===== src/rtl/mux_2x1_8bit_arbiter.sv =====
// Round-robin arbiter sharing one 8-bit 2:1 mux between requesters X and Y,
// with bounded bursts and a single registered valid/ready output stage.

module mux_2x1_8bit (
   input  logic [7:0] x,
   input  logic [7:0] y,
   input  logic       s,
   output logic [7:0] m
);
   assign m = s ? y : x;
endmodule

module mux_2x1_8bit_arbiter #(
   parameter int MAX_HOLD = 4
) (
   input  logic       clk,
   input  logic       reset,
   input  logic       x_valid,
   input  logic [7:0] x_data,
   output logic       x_ready,
   input  logic       y_valid,
   input  logic [7:0] y_data,
   output logic       y_ready,
   output logic       s,
   output logic       m_valid,
   output logic [7:0] m_data,
   input  logic       m_ready
);
   typedef enum logic [1:0] {IDLE, GRANT_X, GRANT_Y} state_t;

   localparam logic [3:0] HOLD_MAX = 4'(MAX_HOLD);
   localparam logic [3:0] HOLD_PRE = 4'(MAX_HOLD - 1);

   state_t     state_q, state_d;
   logic [3:0] hold_q, hold_d;
   logic       last_y_q, last_y_d;
   logic       s_q, s_d;
   logic       m_valid_q, m_valid_d;
   logic [7:0] m_data_q, m_data_d;

   logic       load;
   logic       xfer;
   logic       burst_done;
   logic [7:0] mux_out;

   mux_2x1_8bit u_mux (
      .x (x_data),
      .y (y_data),
      .s (s_q),
      .m (mux_out)
   );

   // Readies are combinational on m_ready so a stall blocks transfers in the same cycle.
   assign load    = !m_valid_q || m_ready;
   assign x_ready = (state_q == GRANT_X) && load;
   assign y_ready = (state_q == GRANT_Y) && load;
   assign xfer    = (x_valid && x_ready) || (y_valid && y_ready);

   assign burst_done = (hold_q == HOLD_MAX) || (xfer && (hold_q == HOLD_PRE));

   always_comb begin
      state_d   = state_q;
      hold_d    = hold_q;
      last_y_d  = last_y_q;
      m_valid_d = m_valid_q;
      m_data_d  = m_data_q;

      if (xfer) begin
         m_valid_d = 1'b1;
         m_data_d  = mux_out;
      end else if (m_ready) begin
         m_valid_d = 1'b0;
      end

      unique case (state_q)
         IDLE: begin
            if (x_valid && y_valid) state_d = last_y_q ? GRANT_X : GRANT_Y;
            else if (x_valid)       state_d = GRANT_X;
            else if (y_valid)       state_d = GRANT_Y;
         end
         GRANT_X: begin
            if (y_valid && (burst_done || !x_valid)) state_d = GRANT_Y;
            else if (!x_valid)                       state_d = IDLE;
            else if (xfer && hold_q != HOLD_MAX)     hold_d  = hold_q + 4'd1;
         end
         GRANT_Y: begin
            if (x_valid && (burst_done || !y_valid)) state_d = GRANT_X;
            else if (!y_valid)                       state_d = IDLE;
            else if (xfer && hold_q != HOLD_MAX)     hold_d  = hold_q + 4'd1;
         end
         default: state_d = IDLE;
      endcase

      // Any grant change restarts the burst count and remembers who won.
      if (state_d != state_q) begin
         hold_d = 4'd0;
         if (state_d == GRANT_X) last_y_d = 1'b0;
         if (state_d == GRANT_Y) last_y_d = 1'b1;
      end

      s_d = (state_d == GRANT_Y);
   end

   always_ff @(posedge clk or posedge reset) begin
      if (reset) begin
         state_q   <= IDLE;
         hold_q    <= 4'd0;
         last_y_q  <= 1'b1;
         s_q       <= 1'b0;
         m_valid_q <= 1'b0;
         m_data_q  <= 8'h00;
      end else begin
         state_q   <= state_d;
         hold_q    <= hold_d;
         last_y_q  <= last_y_d;
         s_q       <= s_d;
         m_valid_q <= m_valid_d;
         m_data_q  <= m_data_d;
      end
   end

   assign s       = s_q;
   assign m_valid = m_valid_q;
   assign m_data  = m_data_q;
endmodule


===== config.mk =====
export PLATFORM = asap7
export DESIGN_NAME = mux_2x1_8bit_arbiter
export DESIGN_NICKNAME = d
export VERILOG_FILES = /design/src/rtl/mux_2x1_8bit_arbiter.sv
export SDC_FILE = /design/constraint.sdc
export NUM_CORES = 1
export LEC_CHECK = 0
export ABC_AREA = 1
export BUFFER_PORTS_ARGS = -buffer_cell BUFx2_ASAP7_75t_R
export CAP_MARGIN = 30
export CORE_MARGIN = 1
export CORE_UTILIZATION = 44
export CORNER = BC
export CTS_CLUSTER_DIAMETER = 50
export DETAILED_ROUTE_END_ITERATION = 6
export PLACE_DENSITY = 0.66
export SYNTH_ARGS = -nofsm -noshare
export SYNTH_HDL_FRONTEND = slang
export SYNTH_SLANG_ARGS = --single-unit

===== constraint.sdc =====
# times in ps, capacitances in fF
create_clock -name clk -period 240 [get_ports clk]
set_clock_uncertainty 10 [all_clocks]
set_input_delay 48 -clock clk [delete_from_list [all_inputs] [get_ports clk]]
set_output_delay 48 -clock clk [all_outputs]
set_load 10 [all_outputs]

==> results of run 1 <==
## sequential cells by signal (all words and copies together), names as in the netlist
register  count
hold_q        4
last_y_q      1
m_data        8
m_valid       1
s             1
state_q       1
## worst max path at each step
stage                               from                    end  slack [ps]  depth (start not counted)
floorplan           state_q[0]$_DFF_PP0_  hold_q[1]$_DFFE_PP0P_          32                          8
global placement             s$_DFF_PP0_  hold_q[1]$_DFFE_PP0P_          19                          8
detailed placement           s$_DFF_PP0_  hold_q[0]$_DFFE_PP0P_          15                          8
CTS                          s$_DFF_PP0_                x_ready          10                          5
global route                 s$_DFF_PP0_                x_ready           4                          5
finish                       s$_DFF_PP0_                x_ready          10                          5
## layout by cell type, fill, tap and decap left out, types with 3 or more instances in the layout
cell type	n
NOR2x1	15
AND2x2	11
DFFASRHQNx1	16
BUFx3	6
BUFx2	35
NOR3x1	4
NAND2x1	3
AO21x1	17
OAI21x1	3
INVx1	18
AOI21x1	8
TIEHIx1	16
## routing by layer
metal	part of all wire	track usage	vias up
M5	0.071	0.0382	0
M3	0.47	0.119	59
M6	0	0	0
M4	0.086	0.0208	28
M7	0	0	-
M1	-	-	443
M2	0.36	0.138	571
## area by class of cell
type                       instances  share of cell area
tap                               42              0.0624
tie                               16              0.0357
sequential                        16               0.309
timing repair buffer              38               0.146
multi-input combinational         71               0.377
clock buffer                       4              0.0201
inverter                          21              0.0505
## kinds of logic after synthesis
kind of cell              after synthesis
and+or+nand+nor                        38
buffers and inverters                  25
other                                   1
AOI/OAI and AO/OA                      30
DFF                                    16
xor gates and xnor gates                3
## stage by stage
step           instance area (um^2)  instances  setup WS (ps)
2_1_floorplan                  15.5        128           32.0
3_3_place_gp                   19.1        203           18.6
3_5_place_dp                   19.1        203           15.3
4_1_cts                        19.6        208           10.2
5_1_grt                        19.6        208           3.67
6_report                       19.6        208           10.2
## critical path, delay by kind of cell (launching register included)
| family | cells | cell delay [ps] |
|---|---|---|
| and+or+nand+nor | 2 | 32 |
| DFF | 1 | 51 |
| buffers and inverters | 3 | 53 |
## power by group
group | leakage, nW | internal, mW | switching, mW
Combinational | 7.15 | 0.160 | 0.280
Clock | 0.283 | 0.0356 | 0.0334
Sequential | 1.77 | 0.146 | 0.0382
Total | 9.20 | 0.342 | 0.352
==> flow_summary.json, run 1 <==
{
  "powerDensity_nw_per_um2": 35300,
  "synth_comb_area_leader": "simple AND/OR/NAND/NOR gates",
  "fp.coreArea_um2": 32.8,
  "synth.top_cell.area_share": 0.408,
  "finalSetupViolations": 0,
  "min_period_ps": 230,
  "cts_tree": "done",
  "crit_chain": "INVx3 > BUFx3 > NOR2x1 > AND2x2 > BUFx2",
  "die_area_um2": 61.0,
  "synth.area.top_cells": "DFFASRHQNx1 41%, AO21x1 10%, NOR2x1 8.8%, AND2x2 6.5%, AOI21x1 6.3%",
  "synth_flop_cell": "DFFASRHQNx1",
  "dieWidth_um": 7.81,
  "clock_path_buffers": 2,
  "start_util": 0.453,
  "routed-via-count": 1101,
  "dr.pass1.iters": 2,
  "crit_arrival_ps": 172,
  "status": "completed",
  "yosys.area_share.simple": 0.263,
  "synth-compound-area-share": 0.202,
  "peakVddDrop_mv": 18.6,
  "grt_pass1_wl_um": 478,
  "fin_worst_hold_slack_ps": 19.1,
  "insertion_delay_ps": 33,
  "antennaDiodeCount": 0,
  "yosysMostFrequentCell": "INVx1",
  "dp_hpwl_um": 234,
  "m3_length_um": 132,
  "nFillCells": 188,
  "fmax_mhz": 4350,
  "drt_iter0_markers": 28,
  "postCtsSetupRepairBufs": 1,
  "yosys_register_bits": 16,
  "fin_tns_setup_ps": 0,
  "synth_common_cells": "18 x INVx1, 17 x AO21x1, 16 x DFFASRHQNx1, 15 x NOR2x1, 11 x AND2x2",
  "r2r_cells": 7,
  "synthAdderAreaFrac": 0,
  "cp-start-kind": "register",
  "grt_use_total": 0.0637,
  "period_share": 0.957,
  "cp.required_ps": 182,
  "cts_hold_buffers": 0,
  "yosysTopAreaCell": "DFFASRHQNx1",
  "path_max_fanout": 10,
  "grt_max_degree": 17,
  "routedWlPerCell_um": 1.35,
  "grt_pass1_vias": 1110,
  "multi_input_area_um2": 7.39,
  "drc_errors": 0,
  "ff_latch_area_um2": 6.07,
  "clock_sinks": 16,
  "ioPinCount": 33,
  "areaGrowthSynthToFinish_pct": 32.1,
  "htree_levels": 1,
  "die_h_um": 7.81,
  "rsz0062_at_grt": "no",
  "fin_nets": 188,
  "wl_um": 280,
  "cts_resized": 0,
  "cts_buffers": 3,
  "drive_gt1_frac": 0.373,
  "gp_congestion": 0.477,
  "relSlewSlack": 0.839,
  "cap_violations": 0,
  "endpoint_kind": "output port",
  "synthArstFlopShare": 1.00,
  "max_stage_delay_ps": 51,
  "critical_path_class": "register to output port",
  "reg2reg_from": "state_q[0]$_DFF_PP0_",
  "p_leak_nw": 9.20,
  "clk_pin_slew_ps": 22,
  "power_uw": 694,
  "crit_slowest_cell": "DFFASRHQNx1",
  "wl_m4_um": 24,
  "syn_area_um2": 14.9,
  "postRouteAntennaNets": 0,
  "ff2ff_setup_slack_ps": 16,
  "clockRootBuffer": "BUFx2",
  "netlist-cell-type-count": 21,
  "rows": 21,
  "tightest_slew_ps": 51.6,
  "fin_util": 0.599,
  "routed_via_density": 5.29,
  "synth.avg_cell_area_um2": 0.131,
  "grt.overflow.total": 0,
  "ys_seq_area_frac": 0.408,
  "hp-class": "primary input to async pin",
  "yosys_warnings": 1,
  "synthXorXnorAreaFrac": 0.0324,
  "r2r_end": "hold_q[2]$_DFFE_PP0P_",
  "portBuffers": 32,
  "synth_cells": 113,
  "drv_slew": 0,
  "wl_m2_um": 102,
  "hold_viol_final": 0
}
Power figures use the tool's default switching activity.
==> inputs of run 2 (changes only) <==
PLACE_DENSITY = 0.69   (was 0.66)
clock period = 200 ps   (was 240 ps; I/O delays follow)
==> run 2 against run 1 <==
Compared with the run above: the flow now finishes with violations (negative setup slack); critical path depth stayed put; final area is 14% higher; via count is 12% higher; cell count is 11% higher; non-clock buffer count is 23 higher; sequential cell count stayed put; combinational power is 54% higher; sequential power is 16% higher; worst hold slack worse by 1.0 ps; total power is 40% higher; register-to-register slack worse by 23 ps; sequential share of layout area is 3.8 points lower; critical endpoint unchanged; largest power group unchanged; highest routed layer unchanged.
==> flow_summary.json, run 2 (synthesis results as in run 1) <==
{
  "status": "complete, but fails checks",
  "violations": "negative setup slack",
  "r2r_end": "hold_q[1]$_DFFE_PP0P_",
  "critical_path_class": "register to output port",
  "crit_slowest_cell": "DFFASRHQNx1",
  "ioPinCount": 33,
  "drt_iter0_markers": 1,
  "cp.required_ps": 150,
  "powerDensity_nw_per_um2": 43500,
  "drive_gt1_frac": 0.466,
  "clk_pin_slew_ps": 22,
  "grt_pass1_vias": 1185,
  "grt_max_degree": 17,
  "die_area_um2": 61.0,
  "final_common_cell": "BUFx2",
  "wl_um": 323,
  "relSlewSlack": 0.675,
  "areaGrowthSynthToFinish_pct": 50.6,
  "routed-via-count": 1236,
  "cts_hold_buffers": 0,
  "cts_tree": "done",
  "path_max_fanout": 3,
  "hold_viol_final": 0,
  "clock_path_buffers": 2,
  "reg2reg_from": "state_q[0]$_DFF_PP0_",
  "r2r_cells": 11,
  "multi_input_area_um2": 7.64,
  "worst_path_most_repeated_cell": "BUFx3",
  "nFillCells": 179,
  "ff2ff_setup_slack_ps": -7,
  "cts_buffers": 3,
  "period_share": 1.04,
  "fin_nets": 211,
  "hp-class": "primary input to async pin",
  "p_leak_nw": 12.0,
  "drv_slew": 0,
  "fmax_mhz": 4830,
  "routed_via_density": 5.35,
  "finalSetupViolations": 8,
  "grt.overflow.total": 0,
  "ff_latch_area_um2": 6.07,
  "gp_congestion": 0.491,
  "crit_chain": "BUFx3 > BUFx3 > NOR2x1 > AND2x2 > BUFx6f",
  "final_cell_mix": "32 x BUFx2, 26 x BUFx3, 17 x INVx1, 17 x AO21x1",
  "largest_reg_flops": 8,
  "htree_levels": 1,
  "antennaDiodeCount": 0,
  "routedWlPerCell_um": 1.40,
  "rsz0062_at_grt": "yes",
  "cp-start-kind": "register",
  "grt_use_total": 0.0693,
  "tightest_slew_ps": 104,
  "clockRootBuffer": "BUFx2",
  "peakVddDrop_mv": 26.3,
  "insertion_delay_ps": 33,
  "fin_ws_ps": -7.17,
  "cap_violations": 0,
  "die_h_um": 7.81,
  "start_util": 0.453,
  "postRouteAntennaNets": 0,
  "fin_util": 0.683,
  "fp.coreArea_um2": 32.8,
  "drc_errors": 0,
  "pre_cts_ws_ps": -4.08,
  "dieWidth_um": 7.81,
  "dp_hpwl_um": 249,
  "min_period_ps": 207,
  "max_stage_delay_ps": 42,
  "crit_arrival_ps": 157,
  "grt_pass1_wl_um": 520,
  "clock_sinks": 16,
  "rows": 21,
  "endpoint_kind": "output port",
  "portBuffers": 32,
  "dr.pass1.iters": 2
}
[run 2: layout make-up]
cell class	count	share of cell area
clock buffers	4	0.0176
inverters	21	0.0450
multi-input cells	71	0.341
flip-flops and latches	16	0.271
well taps	42	0.0547
tie cells	16	0.0313
repair buffers	61	0.239
[run 2: power by group]
group	leakage [nW]	switching, mW	internal (mW)
Clock	0.283	0.0400	0.0427
Sequential	1.77	0.0391	0.176
Combinational	9.99	0.380	0.296
[run 2: worst max-delay path, delay by kind of cell (launching register included)]
kind / cells / cell delay, ps
buffers and inverters: 3 / 52
flip-flops: 1 / 42
AND/OR/NAND/NOR: 2 / 29
[run 2: worst max-delay path by stage]
stage / end / slack, ps / depth (start not counted) / from
finish: x_ready / -7 / 5 / state_q[0]$_DFF_PP0_
global route: hold_q[1]$_DFFE_PP0P_ / -12 / 11 / state_q[0]$_DFF_PP0_
CTS: hold_q[1]$_DFFE_PP0P_ / -7 / 11 / state_q[0]$_DFF_PP0_
detailed placement: hold_q[1]$_DFFE_PP0P_ / -4 / 9 / s$_DFF_PP0_
global placement: hold_q[1]$_DFFE_PP0P_ / 0.02 / 9 / s$_DFF_PP0_
floorplan: hold_q[1]$_DFFE_PP0P_ / -8 / 8 / state_q[0]$_DFF_PP0_
[run 2: timing repair]
item / in CTS / in global routing
pin swaps: 3 / 4
endpoints found under the hold margin: 0 / 0
setup buffers: 10 / 5
resized for setup: 10 / 3
endpoints found under the setup margin: 6 / 8
[run 2: per-layer routing]
metal	vias up	GRT usage	wire [um]
M1	488	-	-
M2	653	0.145	107
M3	71	0.137	158
M4	24	0.0236	35
M5	0	0.0375	21
M6	0	0	0
M7	-	0	0
[run 2: stage by stage]
step	instances	hold WS, ps	setup TNS [ps]	instance area (um^2)	power, mW
6_report	231	18.0	-35.9	22.4	0.974
5_1_grt	231	18.7	-68.4	22.4	1.00
3_3_place_gp	213	30.3	0	20.1	0.790
2_1_floorplan	128	28.7	-21.1	15.5	0.665
3_5_place_dp	213	29.8	-4.08	20.1	0.794
4_1_cts	227	18.6	-18.5	22.0	0.957
==> inputs of run 3 (changes only) <==
MAX_ROUTING_LAYER = M5   (was not set)
==> run 3 against run 2 <==
Compared with the run above: the flow still finishes with violations (negative setup slack); count of clock-buffer cells in the layout stayed put; setup slack worse by 3.5 ps; combinational power is 4.6% higher; fmax is 1.6% lower; sequential share of layout area is 0.50 points lower; global-route usage is 2.3 points higher; register-to-register slack worse by 3 ps; non-clock buffer count is 2 higher; via count is 2.0% higher; worst hold slack worse by 1.6 ps; total power is 3.3% higher; die area stayed put; critical path type is now register to register; highest routed layer unchanged.
==> flow_summary.json, run 3 (synthesis results as in run 1) <==
{
  "powerDensity_nw_per_um2": 44100,
  "grt.overflow.total": 0,
  "clock_path_buffers": 2,
  "grt_use_total": 0.0922,
  "postRouteAntennaNets": 0,
  "crit_chain": "INVx3 > BUFx6f > NAND3x2 > AOI21x1 > BUFx3 > INVx2 > NOR2x1 > NAND2x1 > XNOR2x2 > NOR3x1",
  "drive_gt1_frac": 0.476,
  "grt_pass1_wl_um": 544,
  "routed-via-count": 1261,
  "hold_viol_final": 0,
  "final_cell_mix": "32 x BUFx2, 28 x BUFx3, 17 x INVx1, 17 x AO21x1",
  "nFillCells": 161,
  "gp_congestion": 0.545,
  "finalSetupViolations": 6,
  "insertion_delay_ps": 33,
  "rows": 21,
  "clk_pin_slew_ps": 22,
  "critical_path_class": "register to register",
  "crit_buf_inv": 4,
  "drc_errors": 0,
  "die_area_um2": 61.0,
  "fin_ws_ps": -10.6,
  "htree_levels": 1,
  "power_mw": 1.01,
  "cts_buffers": 3,
  "tightest_slew_ps": 102,
  "areaGrowthSynthToFinish_pct": 53.5,
  "fin_nets": 213,
  "hp-class": "primary input to async pin",
  "r2r_end": "hold_q[1]$_DFFE_PP0P_",
  "grt_max_degree": 17,
  "placed_cell_area_um2": 20.1,
  "wl_um": 327,
  "antennaDiodeCount": 0,
  "cp.required_ps": 210,
  "final_cell_area_um2": 22.8,
  "drt_iter0_markers": 13,
  "routedWlPerCell_um": 1.40,
  "cap_violations": 0,
  "die_h_um": 7.81,
  "cts_tree": "done",
  "dp_hpwl_um": 245,
  "r2r_cells": 10,
  "multi_input_area_um2": 7.74,
  "pre_cts_ws_ps": -5.07,
  "status": "complete, but fails checks",
  "endpoint_kind": "register",
  "ioPinCount": 33,
  "rsz0062_at_grt": "yes",
  "final_common_cell": "BUFx2",
  "clockRootBuffer": "BUFx2",
  "cp-start-kind": "register",
  "critPathTopFamily": "flip-flops",
  "crit_slowest_cell": "DFFASRHQNx1",
  "path_max_fanout": 3,
  "max_stage_delay_ps": 55,
  "clock_sinks": 16,
  "start_util": 0.453,
  "ff2ff_setup_slack_ps": -11,
  "largest_reg_flops": 8,
  "routed_via_density": 5.41,
  "fin_util": 0.696,
  "period_share": 1.05,
  "portBuffers": 32,
  "peakVddDrop_mv": 23.7,
  "fmax_mhz": 4750,
  "min_period_ps": 211,
  "violations": "negative setup slack",
  "dieWidth_um": 7.81,
  "ff_latch_area_um2": 6.07,
  "reg2reg_from": "state_q[0]$_DFF_PP0_",
  "dr.pass1.iters": 2,
  "crit_arrival_ps": 221,
  "drv_slew": 0,
  "fp.coreArea_um2": 32.8,
  "relSlewSlack": 0.682,
  "p_leak_nw": 12.6,
  "grt_pass1_vias": 1206
}
[run 3: changes by cell type in the layout (fill, tap and decap cells not counted)]
cell	previous run	this run
BUFx3	26	28
AND2x2	10	9
AND2x4	1	2
AND3x1	2	1
AND3x4	0	1
BUFx12f	1	2
BUFx4f	1	0
NAND3x1	0	1
NAND3x2	2	1
NOR2x1	14	13
NOR2x2	1	2
[run 3: how the worst max path moves through the flow]
stage | start | end | slack (ps) | depth (start not counted)
finish | state_q[0]$_DFF_PP0_ | hold_q[1]$_DFFE_PP0P_ | -11 | 10
global route | state_q[0]$_DFF_PP0_ | hold_q[1]$_DFFE_PP0P_ | -14 | 10
CTS | state_q[0]$_DFF_PP0_ | hold_q[1]$_DFFE_PP0P_ | -7 | 9
detailed placement | s$_DFF_PP0_ | hold_q[1]$_DFFE_PP0P_ | -5 | 9
global placement | s$_DFF_PP0_ | hold_q[1]$_DFFE_PP0P_ | -0.004 | 9
floorplan | state_q[0]$_DFF_PP0_ | hold_q[1]$_DFFE_PP0P_ | -8 | 8
[run 3: stage by stage]
stage	instances	TNS, ps	hold slack [ps]
6_report	233	-39.8	16.4
5_1_grt	233	-64.6	17.7
4_1_cts	227	-19.4	17.8
3_5_place_dp	213	-5.07	29.8
3_3_place_gp	213	-0.00364	30.3
2_1_floorplan	128	-21.1	28.7
[run 3: layout make-up]
| type | count | share of cell area |
|---|---|---|
| timing repair buffer | 63 | 0.249 |
| tap | 42 | 0.0537 |
| inverter | 21 | 0.0441 |
| tie | 16 | 0.0307 |
| sequential | 16 | 0.266 |
| clock buffer | 4 | 0.0173 |
| multi-input combinational | 71 | 0.340 |
[run 3: layer usage]
layer  part of all wire  routed length [um]  global-route usage
M4                0.098                  32              0.0222
M3                 0.46                 150               0.137
M5                0.073                  24              0.0367
M2                 0.36                 119               0.153
M6                    0                   0                   -
M7                    0                   0                   -
[run 3: what timing repair did]
action / 4_1_cts / 5_1_grt
setup endpoints to repair: 7 / 7
pin swaps: 7 / 6
hold buffers: 0 / 0
gates resized for setup: 14 / 5
setup buffers: 10 / 6
[run 3: power breakdown]
| part | switching, mW | leakage (nW) | internal [mW] |
|---|---|---|---|
| clock network | 0.0408 | 0.283 | 0.0427 |
| registers | 0.0402 | 1.77 | 0.176 |
| logic | 0.386 | 10.6 | 0.320 |
